==> src/rtl/sub_pkg.sv <==
// Shared definitions for the nibble-serial 16-bit subtractor.
package sub_pkg;

  localparam int WIDTH  = 16;
  localparam int SLICE  = 4;
  localparam int NSLICE = 4;
  localparam int IDX_W  = 2;

  typedef enum logic [1:0] {
    IDLE = 2'd0,
    CALC = 2'd1,
    DONE = 2'd2
  } state_t;

endpackage

==> src/rtl/sub_slice_4bit.sv <==
// 4-bit carry-lookahead adder slice. The subtractor feeds the inverted
// subtrahend nibble on y, so a carry out of 1 means "no borrow".
module sub_slice_4bit
  import sub_pkg::*;
(
  input  logic [SLICE-1:0] x,
  input  logic [SLICE-1:0] y,
  input  logic             c_in,
  output logic [SLICE-1:0] s,
  output logic             c_out
);

  logic [SLICE-1:0] g;
  logic [SLICE-1:0] p;
  logic             c1;
  logic             c2;
  logic             c3;

  assign g = x & y;
  assign p = x ^ y;

  // Lookahead carries, each expanded directly from generate/propagate terms.
  assign c1 = g[0] | (p[0] & c_in);
  assign c2 = g[1] | (p[1] & g[0]) | (p[1] & p[0] & c_in);
  assign c3 = g[2] | (p[2] & g[1]) | (p[2] & p[1] & g[0])
            | (p[2] & p[1] & p[0] & c_in);
  assign c_out = g[3] | (p[3] & g[2]) | (p[3] & p[2] & g[1])
               | (p[3] & p[2] & p[1] & g[0])
               | (p[3] & p[2] & p[1] & p[0] & c_in);

  assign s = p ^ {c3, c2, c1, c_in};

endmodule

==> src/rtl/serial_subtractor_16bit.sv <==
// Nibble-serial 16-bit subtractor: D = A - B - b_in, one 4-bit lookahead
// slice reused over four clocks, LSB nibble first, valid/ready handshakes
// on both sides.
// Optional macro SUB_FLAGS_EN adds registered ovf/zero flag outputs.
module serial_subtractor_16bit
  import sub_pkg::*;
(
  input  logic             clk,
  input  logic             rst_n,
  input  logic             in_valid,
  output logic             in_ready,
  input  logic [WIDTH-1:0] A,
  input  logic [WIDTH-1:0] B,
  input  logic             b_in,
  output logic [WIDTH-1:0] D,
  output logic             b_out,
  output logic             out_valid,
  input  logic             out_ready
`ifdef SUB_FLAGS_EN
  ,
  output logic             ovf,
  output logic             zero
`endif
);

  localparam logic [IDX_W-1:0] LAST_IDX = IDX_W'(NSLICE - 1);

  state_t           state_q, state_d;
  logic [WIDTH-1:0] a_q, a_d;
  logic [WIDTH-1:0] b_q, b_d;
  logic             carry_q, carry_d;
  logic [IDX_W-1:0] idx_q, idx_d;
  logic [WIDTH-1:0] d_q, d_d;
  logic             bout_q, bout_d;
  logic             out_valid_q, out_valid_d;
`ifdef SUB_FLAGS_EN
  logic             ovf_q, ovf_d;
  logic             zero_q, zero_d;
`endif

  logic [SLICE-1:0] nib_x;
  logic [SLICE-1:0] nib_y;
  logic [SLICE-1:0] nib_s;
  logic             nib_c;
  logic [WIDTH-1:0] full_d;

  // Select the current nibble of the latched operands; B is inverted here.
  always_comb begin
    nib_x = a_q[{idx_q, 2'b00} +: SLICE];
    nib_y = ~b_q[{idx_q, 2'b00} +: SLICE];
  end

  sub_slice_4bit u_slice (
    .x     (nib_x),
    .y     (nib_y),
    .c_in  (carry_q),
    .s     (nib_s),
    .c_out (nib_c)
  );

  // Complete difference as it will look once the top nibble is written.
  assign full_d = {nib_s, d_q[WIDTH-SLICE-1:0]};

  // State register.
  always_ff @(posedge clk or negedge rst_n) begin
    if (!rst_n) state_q <= IDLE;
    else        state_q <= state_d;
  end

  // Next-state logic.
  always_comb begin
    state_d = state_q;
    case (state_q)
      IDLE:    if (in_valid)          state_d = CALC;
      CALC:    if (idx_q == LAST_IDX) state_d = DONE;
      DONE:    if (out_ready)         state_d = IDLE;
      default:                        state_d = IDLE;
    endcase
  end

  // State-decoded outputs.
  always_comb begin
    in_ready = (state_q == IDLE);
  end

  // Datapath next values: operand capture, nibble step, result hold/release.
  always_comb begin
    a_d         = a_q;
    b_d         = b_q;
    carry_d     = carry_q;
    idx_d       = idx_q;
    d_d         = d_q;
    bout_d      = bout_q;
    out_valid_d = out_valid_q;
`ifdef SUB_FLAGS_EN
    ovf_d       = ovf_q;
    zero_d      = zero_q;
`endif
    case (state_q)
      IDLE: begin
        if (in_valid) begin
          a_d     = A;
          b_d     = B;
          carry_d = ~b_in;
          idx_d   = '0;
        end
      end
      CALC: begin
        d_d[{idx_q, 2'b00} +: SLICE] = nib_s;
        carry_d = nib_c;
        idx_d   = idx_q + 2'd1;
        if (idx_q == LAST_IDX) begin
          bout_d      = ~nib_c;
          out_valid_d = 1'b1;
`ifdef SUB_FLAGS_EN
          ovf_d  = (a_q[WIDTH-1] ^ b_q[WIDTH-1]) & (full_d[WIDTH-1] ^ a_q[WIDTH-1]);
          zero_d = (full_d == '0);
`endif
        end
      end
      DONE: begin
        if (out_ready) out_valid_d = 1'b0;
      end
      default: begin
        out_valid_d = 1'b0;
      end
    endcase
  end

  // Datapath registers; reset also abandons any operation in flight.
  always_ff @(posedge clk or negedge rst_n) begin
    if (!rst_n) begin
      a_q         <= '0;
      b_q         <= '0;
      carry_q     <= 1'b0;
      idx_q       <= '0;
      d_q         <= '0;
      bout_q      <= 1'b0;
      out_valid_q <= 1'b0;
`ifdef SUB_FLAGS_EN
      ovf_q       <= 1'b0;
      zero_q      <= 1'b0;
`endif
    end else begin
      a_q         <= a_d;
      b_q         <= b_d;
      carry_q     <= carry_d;
      idx_q       <= idx_d;
      d_q         <= d_d;
      bout_q      <= bout_d;
      out_valid_q <= out_valid_d;
`ifdef SUB_FLAGS_EN
      ovf_q       <= ovf_d;
      zero_q      <= zero_d;
`endif
    end
  end

  assign D         = d_q;
  assign b_out     = bout_q;
  assign out_valid = out_valid_q;
`ifdef SUB_FLAGS_EN
  assign ovf       = ovf_q;
  assign zero      = zero_q;
`endif

endmodule

==> config.mk <==
export PLATFORM = ihp-sg13g2
export DESIGN_NAME = serial_subtractor_16bit
export DESIGN_NICKNAME = d
export VERILOG_FILES = /design/src/rtl/sub_pkg.sv /design/src/rtl/sub_slice_4bit.sv /design/src/rtl/serial_subtractor_16bit.sv
export SDC_FILE = /design/constraint.sdc
export NUM_CORES = 1
export LEC_CHECK = 0
export BUFFER_PORTS_ARGS = -buffer_cell sg13g2_buf_4
export CAP_MARGIN = 10
export CORE_UTILIZATION = 55
export CTS_BUF_LIST = sg13g2_buf_8
export DETAILED_ROUTE_END_ITERATION = 10
export HOLD_SLACK_MARGIN = 0.08
export MAX_ROUTING_LAYER = Metal4
export PLACE_DENSITY = 0.82
export SKIP_CTS_REPAIR_TIMING = 1
export SYNTH_ARGS = -nofsm -noshare
export SYNTH_HDL_FRONTEND = slang
export SYNTH_SLANG_ARGS = --single-unit
==> constraint.sdc <==
create_clock -name clk -period 1.7 [get_ports clk]
set_clock_uncertainty 0.05 [all_clocks]
set_input_delay 0.085 -clock clk [delete_from_list [all_inputs] [get_ports clk]]
set_output_delay 0.085 -clock clk [all_outputs]
set_load 0.01 [all_outputs]
==> results of run 1 <==
==> cells by family (layout without fill, tap and decap cells) <==
family          count (synthesis)  in the layout  synth area share, %
mux                            48             48                 20.7
xor+xnor                        5              5                 1.46
flops                          55             55                 54.2
simple gates                   78             78                 14.7
buf+inv                        19            131                 4.78
compound gates                 21             21                 4.16
==> area by class of cell <==
class / count / area, um^2 / area share [%]
flip-flops and latches: 55 / 2690 / 41.3
inverters: 6 / 32.7 / 0.501
multi-input cells: 152 / 2040 / 31.3
clock buffers: 9 / 212 / 3.26
repair buffers: 115 / 1540 / 23.6
clock inverters: 1 / 5.44 / 0.0835
==> worst min-delay path by stage <==
stage                                        end  cells past startpoint
after floorplan                 D[0]$_DFFE_PN0P_                      0
after global placement        b_q[4]$_DFFE_PN0P_                      2
after detailed placement      a_q[0]$_DFFE_PN0P_                      2
after CTS                     a_q[1]$_DFFE_PN0P_                      2
after global routing      state_q[1]$_DFFE_PN0P_                      4
final                     state_q[1]$_DFFE_PN0P_                      4
==> sequential cells by signal, indices dropped and copies added (netlist names) <==
register	count
out_valid	1
carry_q	1
D	16
b_q	16
state_q	2
a_q	16
b_out	1
idx_q	2
==> per-layer routing <==
metal | track usage (%) | share of wire, % | wire length, um | vias to the layer above
Metal1 | - | - | - | 1083
Metal2 | 16.2 | 55 | 5210 | 948
Metal3 | 11.8 | 42 | 3960 | 58
Metal4 | 0.165 | 3.6 | 345 | 0
Metal5 | - | 0 | 0 | -
==> worst max-delay path, stage by stage (launching register included) <==
cell	delay, ns
dfrbpq_1	0.31
mux4_1	0.35
nand2b_2	0.15
a221oi_1	0.18
buf_1	0.20
or3_1	0.12
nand3_1	0.07
==> per-stage QoR <==
step	std cells	hold slack, ns
finish	338	0.0792
global route	338	0.0927
CTS	305	0.0384
detailed placement	295	0.230
global placement	295	0.229
floorplan	226	0.132
==> cell usage after synthesis <==
cell      number
dfrbpq_1      55
a21o_1         1
inv_1          6
buf_8          1
a22oi_1        1
nand2_1       15
nand3_1        6
nor2b_1        6
mux2_1        40
or3_2          1
buf_2          2
buf_4          2
a221oi_1       2
nand4_1        4
or4_1          5
xor2_1         2
or3_1          4
and2_1         3
o21ai_1       13
buf_16         2
nand2b_1      11
nor3_1         5
buf_1          6
xnor2_1        3
nor2_1        13
a21oi_1        4
or2_2          2
mux4_1         8
nor2b_2        1
nand2b_2       2
==> reports/metrics.cfg, run 1 <==
[timing]
drv_fanout=0
hold_viol=0
min_period_over_period_pct=92.4
relSlewSlack_pct=85.4
final.min_clock_period_ns=1.57
worst_pin_slew_ns=0.367
tns_ns=0
fmaxAchievable_ghz=0.637
setup_viol=0
rsz0062_at_grt=false
drv_slew=0
worst_slack_ns=0.129

[floorplanning]
num_rows=24
die_height_um=130
start_util_pct=58.0
ioPinCount=56
die_width_um=130
dieArea_um2=16900
coreArea_um2=8580
n_tap_cell=0

[grt]
antenna_found_initial=0
grt_max_degree=9
grt_usage_pct=9.65
overflow=0
grt_pass1_wl_mm=13.1
grt_pass1_vias=2053

[placement]
placed_area_um2=5760
dp_slack_ns=0.183
place.gp.congestion=0.620
hpwlAfterDp_mm=6.46
port_buffers=55

[synthesis]
syn_avg_cell_area_um2=22.0
yosysTopAreaCell=dfrbpq_1
yosysWarnings=1
ys_seq_area_share_pct=54.2
ys_types=30
ys_top_cells_by_area=dfrbpq_1 54%, mux2_1 15%, mux4_1 6.1%, o21ai_1 2.4%, nand2_1 2.2%
synthCells=226
syn-num-nets=263
synth_top_area_share_pct=54.2
yosys_register_bits=55
synthesis.area_um2=4970

[cells_and_area]
fin_nets=376
final_cell_mix=55 x dfrbpq_1, 55 x buf_4, 40 x mux2_1
antenna_cells=0
fin_area_um2=6520
area_growth_pct=31.2
fillCellCount=325
fin_util_pct=76.0
drive_above_1_share_pct=21.3

[critical_path]
arrival_ns=1.57
ff2ff_setup_slack_ns=0.13
crit_required_ns=1.69
r2r_start=idx_q[1]$_DFFE_PN0P_
crit_path_end_kind=register
reg2reg_to=D[2]$_DFFE_PN0P_
endpoint=D[2]$_DFFE_PN0P_
crit_start=idx_q[1]$_DFFE_PN0P_
crit_path_max_fanout=8
startpoint_type=register
rr_worst_depth=6
worstSetupPathType=register to register

[clock_network]
cts_buffer_depth=2
cts_buffers=9
cts_sinks=55
cts_tree=built
clk_pin_slew_ns=0.03
cts_max_level=3
clk_latency_ns=0.17
cts_root_buffer=buf_8

[min_path]
hold_class=primary input to register
min_from=out_ready

[detailed_routing]
totalWireLength_mm=9.51
ant_nets=0
wl_per_cell_um=28.1
route.detailed.drc=0
num_vias=2089
drt_pass1_iterations=4
via_per_inst=6.18
drt_iter0_markers=99

[job]
max_cap_viol_count=0

[status]
status=complete, no violations

Power of run 1 is not shown: default switching activity piles up to over one toggle a cycle in this logic, so the estimate is an artifact.
==> inputs of run 2 (changes only) <==
--- a/config.mk
+++ b/config.mk
@@ -13,6 +13,7 @@
 export HOLD_SLACK_MARGIN = 0.08
 export MAX_ROUTING_LAYER = Metal4
 export PLACE_DENSITY = 0.82
+export SETUP_SLACK_MARGIN = 0.3
 export SKIP_CTS_REPAIR_TIMING = 1
 export SYNTH_ARGS = -nofsm -noshare
 export SYNTH_HDL_FRONTEND = slang
==> constraint.sdc (replaced) <==
create_clock -name clk -period 1.97 [get_ports clk]
set_clock_uncertainty 0.05 [all_clocks]
set_input_delay 0.0985 -clock clk [delete_from_list [all_inputs] [get_ports clk]]
set_output_delay 0.0985 -clock clk [all_outputs]
set_load 0.02 [all_outputs]
==> reports/metrics.cfg, run 2 (synthesis results as in run 1) <==
[status]
status=complete, no violations

[clock_network]
cts_tree=built
cts_sinks=55  ; unchanged
cts_buffer_depth=2  ; unchanged
clk_latency_ns=0.18  ; about the same
cts_max_level=3  ; unchanged
cts_buffers=9  ; unchanged
cts_root_buffer=buf_8
clk_pin_slew_ns=0.03  ; about the same

[floorplanning]
num_rows=24  ; unchanged
ioPinCount=56  ; unchanged
n_tap_cell=0  ; unchanged
start_util_pct=58.0  ; unchanged
die_height_um=130  ; unchanged
die_width_um=130  ; unchanged
coreArea_um2=8580  ; unchanged
dieArea_um2=16900  ; unchanged

[cells_and_area]
area_growth_pct=30.8
antenna_cells=0  ; unchanged
final_cell_mix=55 x dfrbpq_1, 55 x buf_4, 40 x mux2_1
drive_above_1_share_pct=21.8  ; +0.49 points
fin_nets=373  ; -0.80%

[detailed_routing]
ant_nets=0  ; unchanged
totalWireLength_mm=9.26  ; -2.7%
drt_iter0_markers=123  ; +24%
wl_per_cell_um=27.6  ; -1.9%
num_vias=1992  ; -4.6%
via_per_inst=5.95  ; -3.8%
drt_pass1_iterations=4  ; unchanged
route.detailed.drc=0  ; unchanged

[critical_path]
arrival_ns=1.55  ; -0.02 ns
worstSetupPathType=register to register
crit_required_ns=1.98  ; +0.29 ns
crit_path_end_kind=register
startpoint_type=register
r2r_start=idx_q[0]$_DFFE_PN0P_
crit_path_max_fanout=8  ; unchanged
crit_start=idx_q[0]$_DFFE_PN0P_

[timing]
drv_slew=0  ; unchanged
worst_pin_slew_ns=0.378  ; +0.0116 ns
drv_fanout=0  ; unchanged
min_period_over_period_pct=78.4  ; -14 points
relSlewSlack_pct=84.9  ; -0.46 points
rsz0062_at_grt=false
fmaxAchievable_ghz=0.648  ; +1.8%
setup_viol=0  ; unchanged
tns_ns=0  ; unchanged
final.min_clock_period_ns=1.54  ; -0.0272 ns
hold_viol=0  ; unchanged

[grt]
grt_pass1_wl_mm=13.0  ; -0.55%
antenna_found_initial=0  ; unchanged
overflow=0  ; unchanged
grt_usage_pct=9.65  ; unchanged
grt_max_degree=9  ; unchanged
grt_pass1_vias=2026  ; -1.3%

[min_path]
min_from=out_ready
hold_class=primary input to register

[placement]
hpwlAfterDp_mm=6.36  ; -1.4%
port_buffers=55  ; unchanged
place.gp.congestion=0.624  ; +0.66%

[job]
max_cap_viol_count=0  ; unchanged

[run 2: cell count changes in the layout (fill, tap and decap cells not counted)]
| cell | previous run | this run |
|---|---|---|
| buf_1 | 25 | 21 |
| buf_2 | 2 | 3 |
[run 2: path summary, 6_finish.rpt]
path	to	slack [ns]	depth (start not counted)
max reg2reg	D[14]$_DFFE_PN0P_	0.43	8
min	state_q[1]$_DFFE_PN0P_	0.09	4
max	D[14]$_DFFE_PN0P_	0.43	8
min reg2reg	out_valid$_DFFE_PN0P_	0.25	2
max in group asynchronous	D[5]$_DFFE_PN0P_	0.79	5
min in group asynchronous	b_q[15]$_DFFE_PN0P_	0.45	2
[run 2: metal layers]
metal / share of wire (%) / global-route usage [%] / wire, um / up-vias
Metal1: - / - / - / 1073
Metal2: 57 / 17.2 / 5320 / 901
Metal3: 42 / 11.2 / 3860 / 18
Metal4: 0.82 / 0 / 76 / 0
Metal5: 0 / - / 0 / -
[run 2: metrics by stage]
stage	setup slack [ns]	util [%]	area [um^2]	std cells	hold slack, ns
floorplan	0.716	-	4970	226	0.146
global placement	0.434	66.8	5730	290	0.243
detailed placement	0.369	66.8	5730	290	0.244
CTS	0.362	69.3	5940	300	0.0559
global route	0.297	75.8	6500	335	0.0948
finish	0.426	75.8	6500	335	0.0907
[run 2: critical path, stage by stage (launching register included)]
cell and delay [ns]:
dfrbpq_1 0.28, buf_2 0.19, buf_1 0.16, and2_1 0.15, nand2_1 0.13, buf_1 0.18
nand2b_1 0.11, or3_1 0.14, nand3_1 0.03
[run 2: final cells by class]
class,count,area [um^2]
sequential,55,2690
timing repair buffer,112,1520
clock inverter,1,5.44
clock buffer,9,212
inverter,6,32.7
fill,330,2080
multi-input combinational,152,2040
Power of run 2 is left out for the same reason.
